### config.mk
export PLATFORM = ihp-sg13g2
export DESIGN_NAME = ftu_word_serializer
export DESIGN_NICKNAME = d
export VERILOG_FILES = /design/src/rtl/ftu_word_serializer.sv
export SDC_FILE = /design/constraint.sdc
export NUM_CORES = 1
export LEC_CHECK = 0
export BUFFER_PORTS_ARGS = -buffer_cell sg13g2_buf_2
export CAP_MARGIN = 20
export CORE_ASPECT_RATIO = 1.1
export CORE_MARGIN = 25
export CORE_UTILIZATION = 45
export CTS_CLUSTER_SIZE = 7
export DETAILED_ROUTE_END_ITERATION = 6
export PLACE_DENSITY = 0.69
export SYNTH_ARGS = -nofsm -noshare
export SYNTH_HDL_FRONTEND = slang
export SYNTH_SLANG_ARGS = --single-unit
### constraint.sdc
create_clock -name sys_clk -period 2.5 [get_ports sys_clk]
set_input_delay 0.375 -clock sys_clk [delete_from_list [all_inputs] [get_ports sys_clk]]
set_output_delay 0.375 -clock sys_clk [all_outputs]
set_load 0.02 [all_outputs]
### src/rtl/ftu_word_serializer.sv
// ftu_word_serializer
// Pops one N_BYTES-wide word from the TX FIFO and hands it to xmit one
// byte at a time. Each byte gets a one-cycle xmit strobe, and the block
// then waits for xmit_done before it moves to the next byte.
//
// Runtime options are captured when the word is loaded:
//   mode_trim  1 = drop high all-zero bytes (never fewer than MIN_BYTES)
//   msb_first  1 = send the highest used byte first
//
// Ports
//   sys_clk    in   system clock, rising edge
//   sys_rst_l  in   asynchronous reset, active-high
//   pndng      in   FIFO not empty (looked at only in IDLE)
//   D_reg      in   FIFO read data, valid the cycle after pop
//   pop        out  FIFO read strobe, one cycle per word
//   mode_trim  in   trim mode select
//   msb_first  in   byte order select
//   Dout       out  byte presented to xmit
//   xmit       out  one-cycle start strobe for the current byte
//   xmit_done  in   xmit finished the current byte (looked at only in WAIT)
//   busy       out  high in every state except IDLE
//   word_done  out  one-cycle pulse after the last byte of a word
//   byte_idx   out  bytes already completed in the current word
//   state_dbg  out  {trim_q, msb_q, fsm state} for checkers
//
// Handshake: pop and xmit are single-cycle strobes with no ready. The FIFO
// presents the word on D_reg in the cycle after pop. xmit_done is a
// level or a pulse. It counts only in WAIT, so a done that is still high
// from the previous byte, or one raised in the START cycle, cannot skip a byte.
module ftu_word_serializer #(
  parameter  int BYTE_W    = 8,
  parameter  int N_BYTES   = 8,
  parameter  int MIN_BYTES = 4,
  localparam int CNT_W     = $clog2(N_BYTES + 1),
  localparam int WORD_W    = N_BYTES * BYTE_W
) (
  input  logic              sys_clk,
  input  logic              sys_rst_l,
  input  logic              pndng,
  input  logic [WORD_W-1:0] D_reg,
  output logic              pop,
  input  logic              mode_trim,
  input  logic              msb_first,
  output logic [BYTE_W-1:0] Dout,
  output logic              xmit,
  input  logic              xmit_done,
  output logic              busy,
  output logic              word_done,
  output logic [CNT_W-1:0]  byte_idx,
  output logic [4:0]        state_dbg
);

  if (MIN_BYTES < 1 || MIN_BYTES > N_BYTES) begin : g_bad_min_bytes
    $error("ftu_word_serializer: MIN_BYTES must be in 1..N_BYTES");
  end

  typedef enum logic [2:0] {
    S_IDLE  = 3'd0,
    S_POP   = 3'd1,
    S_LOAD  = 3'd2,
    S_START = 3'd3,
    S_WAIT  = 3'd4,
    S_DONE  = 3'd5
  } state_t;

  state_t             state, state_nx;
  logic [WORD_W-1:0]  word_q;
  logic [CNT_W-1:0]   len_q;
  logic [CNT_W-1:0]   cnt;
  logic               trim_q;
  logic               msb_q;

  logic [CNT_W-1:0]   hi_len;
  logic [CNT_W-1:0]   trim_len;
  logic [CNT_W-1:0]   sel;
  logic               last_byte;

  // Length in trim mode: index of the highest nonzero byte plus one,
  // with MIN_BYTES as the floor. An all-zero word gives MIN_BYTES.
  always_comb begin
    hi_len = '0;
    for (int i = 0; i < N_BYTES; i++) begin
      if (D_reg[i*BYTE_W +: BYTE_W] != '0) hi_len = CNT_W'(i + 1);
    end
    trim_len = (hi_len < CNT_W'(MIN_BYTES)) ? CNT_W'(MIN_BYTES) : hi_len;
  end

  assign last_byte = (cnt == len_q - CNT_W'(1));

  // When MSB first, count down from the highest used byte. cnt < len_q
  // <= N_BYTES, so sel always stays inside the word. The compare loop
  // avoids indexing with a wider-than-needed select.
  always_comb begin
    sel  = msb_q ? (len_q - CNT_W'(1) - cnt) : cnt;
    Dout = '0;
    for (int i = 0; i < N_BYTES; i++) begin
      if (sel == CNT_W'(i)) Dout = word_q[i*BYTE_W +: BYTE_W];
    end
  end

  always_ff @(posedge sys_clk or posedge sys_rst_l) begin
    if (sys_rst_l) begin
      state <= S_IDLE;
    end else begin
      state <= state_nx;
    end
  end

  always_comb begin
    state_nx  = state;
    pop       = 1'b0;
    xmit      = 1'b0;
    word_done = 1'b0;
    busy      = (state != S_IDLE);
    case (state)
      S_IDLE:  if (pndng) state_nx = S_POP;
      S_POP: begin
        pop      = 1'b1;
        state_nx = S_LOAD;
      end
      S_LOAD:  state_nx = S_START;
      S_START: begin
        xmit     = 1'b1;
        state_nx = S_WAIT;
      end
      S_WAIT: begin
        if (xmit_done) state_nx = last_byte ? S_DONE : S_START;
      end
      S_DONE: begin
        word_done = 1'b1;
        state_nx  = S_IDLE;
      end
      default: state_nx = S_IDLE;
    endcase
  end

  always_ff @(posedge sys_clk or posedge sys_rst_l) begin
    if (sys_rst_l) begin
      word_q <= '0;
      len_q  <= '0;
      cnt    <= '0;
      trim_q <= 1'b0;
      msb_q  <= 1'b0;
    end else begin
      case (state)
        S_LOAD: begin
          word_q <= D_reg;
          trim_q <= mode_trim;
          msb_q  <= msb_first;
          cnt    <= '0;
          len_q  <= mode_trim ? trim_len : CNT_W'(N_BYTES);
        end
        S_WAIT: if (xmit_done && !last_byte) cnt <= cnt + CNT_W'(1);
        S_DONE: cnt <= '0;
        default: ;
      endcase
    end
  end

  assign byte_idx  = cnt;
  assign state_dbg = {trim_q, msb_q, state};

endmodule

==> results.json, run 1 <==
{
  "status": "finished, violations left",
  "failed_checks": "fanout limit",
  "fin_nets": 524,
  "drc": 0,
  "ir_drop_v": 0.00669,
  "startpoint": "len_q[0]$_DFFE_PP0P_",
  "n_antenna_cell": 0,
  "ios": 91,
  "gp_congestion": 0.547,
  "path_class": "flip-flop to primary output",
  "cp_slowest_cell": "mux4_1",
  "initial_utilization_pct": 46.5,
  "cp_common_cell": "buf_2",
  "grt_util_metal3_pct": 9.82,
  "ys_types": 31,
  "htreeDepth": 4,
  "yosys_warnings": 1,
  "rows": 34,
  "clock-sinks": 77,
  "crit_fanout": 8,
  "viasPerCell": 6.32,
  "critPathArrivalTime_ns": 1.99,
  "netlist.area_leader.share_pct": 53.0,
  "layout_setup_ws_ns": 0.138,
  "drive_gt1_share_pct": 25.5,
  "grt_usage_pct": 6.63,
  "vias": 2876,
  "die_width_microns": 170,
  "worst-r2r-setup-slack_ns": 0.75,
  "drt_first_pass_iters": 4,
  "drv_fanout": 1,
  "cts_buffers": 17,
  "grt_util_metal2_pct": 17.0,
  "wl_per_cell_microns": 32.1,
  "drt-initial-drc-count": 164,
  "die_h_microns": 182,
  "synth_area_leaders": "dfrbpq_1 53%, mux2_1 17%, mux4_1 7.5%",
  "cts_tree": "done",
  "slew_headroom_pct": 74.3,
  "crit_buf_inv": 3,
  "path_cells": "nor2b_2 > mux2_1 > xnor2_1 > buf_2 > mux4_1 > a22oi_1 > inv_1 > buf_2",
  "syn_inst": 327,
  "portBuffers": 90,
  "post-place-ws_ns": 0.488,
  "r2r-end": "len_q[1]$_DFFE_PP0P_",
  "p_per_area_nw_per_um2": 648,
  "synth-seq-cells": 77,
  "grt_pass1_vias": 3097,
  "syn_area_sq_um": 7120,
  "critical_path_depth": 8,
  "die-area_sq_um": 30900,
  "synth_nets": 397,
  "hold_depth": 3,
  "cts_root_buf": "buf_4",
  "fin_skew_ns": 0.00275,
  "taps": 0,
  "drv_slew": 0,
  "syn_avg_cell_area_sq_um": 21.8,
  "dp_cells": 435,
  "ys_seq_area_share_pct": 53.0,
  "dp_hpwl_microns": 12000,
  "max_slew.worst_pin.slew_ns": 0.645,
  "grt_pass1_wl_microns": 22400,
  "antenna_found_initial": 0,
  "fin_crit_sh_pct": 94.5,
  "core_area_sq_um": 15300,
  "rsz0062_at_grt": "no",
  "ys.flop_type": "dfrbpq_1",
  "grt_overflow_total": 0,
  "p_leak_nw": 486,
  "hold_viol_final": 0,
  "timing.final.crit_period_ns": 2.36,
  "clk_path_buf_depth": 2,
  "synth_common_cells": "77 x dfrbpq_1, 68 x mux2_1, 22 x inv_1",
  "reg2reg_from": "state[1]$_DFFE_PP0P_",
  "grt.busiest_layer": "Metal2",
  "ctsResizeCount": 0,
  "critPathTopFamily": "multiplexers",
  "crit_path_max_incr_delay_ns": 0.29,
  "globalRoutemetal4Util_pct": 0.461,
  "hp-class": "input port to flip-flop",
  "setup_tns_ns": 0,
  "cp-end-kind": "primary output",
  "endpoint": "Dout[3]",
  "clk_pin_slew_worst_paths_ns": 0.04,
  "clk_latency_ns": 0.33,
  "hold_buffers": 0,
  "drt-total-wl_microns": 14600,
  "drv_cap": 0,
  "grt_max_degree": 17,
  "cts_setup_buffers": 0,
  "start_kind": "flip-flop",
  "cp.required_ns": 2.12,
  "setup_violations": 0,
  "fmax_ghz": 0.423,
  "final_antenna_net_count": 0,
  "post-synth-top-area-cell": "dfrbpq_1",
  "syn_to_final_growth_pct": 18.1,
  "r2r_cells": 7,
  "yosysMostFrequentCell": "dfrbpq_1",
  "fin_cells": 455
}
power breakdown:
group | total (mW) | switching, mW | internal (mW)
logic | 1.98 | 0.860 | 1.12
registers | 2.67 | 0.220 | 2.45
clock network | 0.802 | 0.316 | 0.486
total | 5.45 | 1.40 | 4.06
cells in the final DEF (no fill, tap or decap), types with 2 or more instances in the layout:
cell type,synthesis,final
a21oi_1,10,10
dfrbpq_1,77,77
buf_2,6,95
nand2b_1,6,6
a221oi_1,5,5
or2_1,2,2
nor4_1,7,7
nor2_1,10,10
o21ai_1,19,19
buf_8,3,16
xnor2_1,6,6
xor2_1,2,2
inv_1,22,25
and2_1,5,5
nand2_1,15,15
nor3_1,9,9
buf_1,9,33
nand2_2,2,2
or4_1,2,2
nand3_1,6,6
mux2_1,68,68
mux4_1,14,14
nor2b_1,5,5
a22oi_1,9,9
stage by stage:
stage	hold slack [ns]	total power, mW	util (%)	cell area (sq um)
finish	0.201	5.45	55.0	8410
global placement	0.297	4.67	52.3	8000
detailed placement	0.305	4.70	52.3	8000
global route	0.182	5.75	55.0	8410
floorplan	0.278	4.16	-	7120
CTS	0.191	5.50	55.0	8410
worst min path at each step:
stage	start	endpoint	slack, ns
final	msb_first	msb_q$_DFFE_PP0P_	0.20
after global routing	D_reg[17]	word_q[17]$_DFFE_PP0P_	0.18
after CTS	msb_first	msb_q$_DFFE_PP0P_	0.19
after detailed placement	word_q[63]$_DFFE_PP0P_	word_q[63]$_DFFE_PP0P_	0.30
after global placement	word_q[63]$_DFFE_PP0P_	word_q[63]$_DFFE_PP0P_	0.30
after floorplan	word_q[63]$_DFFE_PP0P_	word_q[63]$_DFFE_PP0P_	0.28
flip-flops by register name, summed over array words and instances, names as in the netlist:
signal and cells:
len_q 4, msb_q 1, byte_idx 4, trim_q 1, state 3, word_q 64
cells by family (layout without fill, tap and decap cells):
| group | after synthesis | count (layout) | synth area share, % |
|---|---|---|---|
| muxes | 83 | 83 | 25.1 |
| and+or+nand+nor | 73 | 73 | 9.25 |
| AOI/OAI and AO/OA | 44 | 44 | 6.26 |
| buffers and inverters | 42 | 170 | 4.77 |
| DFF | 77 | 77 | 53.0 |
| xor gates and xnor gates | 8 | 8 | 1.63 |
routing by layer:
layer	wire [microns]	vias up	part of all wire, %
Metal1	-	1508	-
Metal2	8060	1297	55
Metal3	6060	71	41
Metal4	494	0	3.4
Metal5	0	-	0
worst reg2reg max path, stage delays in order, from the launching register on:
cell and delay (ns):
dfrbpq_1 0.23, inv_1 0.09, nor3_1 0.53, buf_2 0.28, buf_1 0.15, and4_1 0.22, o21ai_1 0.08, o21ai_1 0.04
cell type report:
class                   count  area [sq um]
inverters                  22           120
fillers                   825          6890
clock inverters             3          16.3
flip-flops and latches     77          3770
clock buffers              17           392
multi-input cells         208          3010
repair buffers            128          1100
Note: power is estimated with default switching activity, not from simulation.
==> inputs of run 2 (changes only) <==
--- a/config.mk
+++ b/config.mk
@@ -8,7 +8,7 @@
 export BUFFER_PORTS_ARGS = -buffer_cell sg13g2_buf_2
 export CAP_MARGIN = 20
 export CORE_ASPECT_RATIO = 1.1
-export CORE_MARGIN = 25
+export CORE_MARGIN = 35
 export CORE_UTILIZATION = 45
 export CTS_CLUSTER_SIZE = 7
 export DETAILED_ROUTE_END_ITERATION = 6
==> constraint.sdc (replaced) <==
create_clock -name sys_clk -period 3.04 [get_ports sys_clk]
set_input_delay 0.456 -clock sys_clk [delete_from_list [all_inputs] [get_ports sys_clk]]
set_output_delay 0.456 -clock sys_clk [all_outputs]
set_load 0.02 [all_outputs]
==> results.json, run 2 (synthesized netlist as in run 1, its figures left out) <==
{
  "start_kind": "flip-flop",
  "slew_headroom_pct": 79.1,
  "drv_cap": 0,
  "cts_buffers": 17,
  "die_h_microns": 202,
  "portBuffers": 90,
  "cp.required_ns": 2.58,
  "clk_pin_slew_worst_paths_ns": 0.03,
  "drv_fanout": 1,
  "p_total_mw": 4.49,
  "drive_gt1_share_pct": 25.4,
  "largest_reg_flops": 64,
  "gp_congestion": 0.523,
  "dp_hpwl_microns": 12900,
  "p_leak_nw": 494,
  "initial_utilization_pct": 46.4,
  "grt_usage_pct": 5.37,
  "clk_latency_ns": 0.33,
  "wl_metal2_microns": 8920,
  "grt_max_degree": 17,
  "clock-sinks": 77,
  "core_area_sq_um": 15400,
  "cp-end-kind": "primary output",
  "clk_path_buf_depth": 2,
  "vias": 2917,
  "design_area_sq_um": 8390,
  "critPathArrivalTime_ns": 2.18,
  "drt_first_pass_iters": 5,
  "grt_overflow_total": 0,
  "fin_skew_ns": 0.00379,
  "grt_pass1_vias": 2980,
  "timing.final.crit_period_ns": 2.64,
  "wl_metal3_microns": 6280,
  "antenna_found_initial": 0,
  "final_antenna_net_count": 0,
  "status": "finished, violations left",
  "rsz0062_at_grt": "no",
  "drv_slew": 0,
  "htreeDepth": 4,
  "die_width_microns": 190,
  "n_antenna_cell": 0,
  "p_per_area_nw_per_um2": 536,
  "path_class": "flip-flop to primary output",
  "setup_violations": 0,
  "syn_to_final_growth_pct": 17.8,
  "post-route-util_pct": 54.6,
  "crit_fanout": 8,
  "highest_layer": "Metal4",
  "ir_drop_v": 0.00676,
  "route.metal4.wl_microns": 322,
  "failed_checks": "fanout limit",
  "place_area_sq_um": 7980,
  "cts_root_buf": "buf_4",
  "final_common_cell": "buf_2",
  "cts_tree": "done",
  "die-area_sq_um": 38400,
  "hold_viol_final": 0,
  "hp-class": "input port to flip-flop",
  "final_cell_mix": "94 x buf_2, 77 x dfrbpq_1, 68 x mux2_1",
  "wl_per_cell_microns": 34.3,
  "ios": 91,
  "viasPerCell": 6.45,
  "rows": 34,
  "hold_buffers": 0,
  "top_register": "word_q",
  "drt-initial-drc-count": 141,
  "fmax_ghz": 0.379,
  "grt_pass1_wl_microns": 22800,
  "cts_setup_buffers": 0,
  "fin_nets": 521,
  "taps": 0,
  "drc": 0,
  "drt-total-wl_microns": 15500,
  "fin_crit_sh_pct": 86.8,
  "setup_tns_ns": 0,
  "max_slew.worst_pin.slew_ns": 0.524,
  "ctsResizeCount": 0
}
[run 2: cell count changes in the layout (fill, tap and decap cells not counted)]
cell	before	now
buf_1	33	31
buf_2	95	94
[run 2: area by class of cell]
type	count	area [sq um]
fill	811	6970
sequential	77	3770
multi-input combinational	208	3010
timing repair buffer	125	1080
clock buffer	17	392
inverter	22	120
clock inverter	3	16.3
[run 2: final timing paths]
| check | start | endpoint | slack [ns] | cells after the start |
|---|---|---|---|---|
| max | len_q[0]$_DFFE_PP0P_ | Dout[7] | 0.40 | 9 |
| min | msb_first | msb_q$_DFFE_PP0P_ | 0.29 | 3 |
| max reg2reg | state[1]$_DFFE_PP0P_ | word_q[12]$_DFFE_PP0P_ | 1.32 | 6 |
| min reg2reg | word_q[15]$_DFFE_PP0P_ | word_q[15]$_DFFE_PP0P_ | 0.30 | 2 |
| max in group asynchronous | sys_rst_l | state[1]$_DFFE_PP0P_ | 1.89 | 5 |
| min in group asynchronous | sys_rst_l | word_q[12]$_DFFE_PP0P_ | 0.47 | 2 |
[run 2: critical path, stage by stage, from the launching register on]
cell,delay [ns]
dfrbpq_1,0.26
nor2b_2,0.22
mux2_1,0.20
xnor2_1,0.28
buf_1,0.30
mux2_1,0.21
and2_1,0.08
a22oi_1,0.09
o21ai_1,0.10
buf_2,0.12
[run 2: layer usage]
metal / global-route usage (%) / vias up
Metal1: - / 1511
Metal2: 14.1 / 1351
Metal3: 7.97 / 55
Metal4: 0 / 0
Metal5: 0 / -
[run 2: through the flow]
stage               hold WS, ns  cells  setup slack [ns]
finish                    0.286    452             0.402
global route              0.260    452             0.255
CTS                       0.274    452             0.415
detailed placement        0.298    432             0.778
global placement          0.298    432             0.837
floorplan                 0.278    327              1.04
[run 2: power breakdown]
group / internal [mW] / switching [mW]
Clock: 0.399 / 0.258
Combinational: 0.921 / 0.714
Sequential: 2.01 / 0.184
Total: 3.33 / 1.16
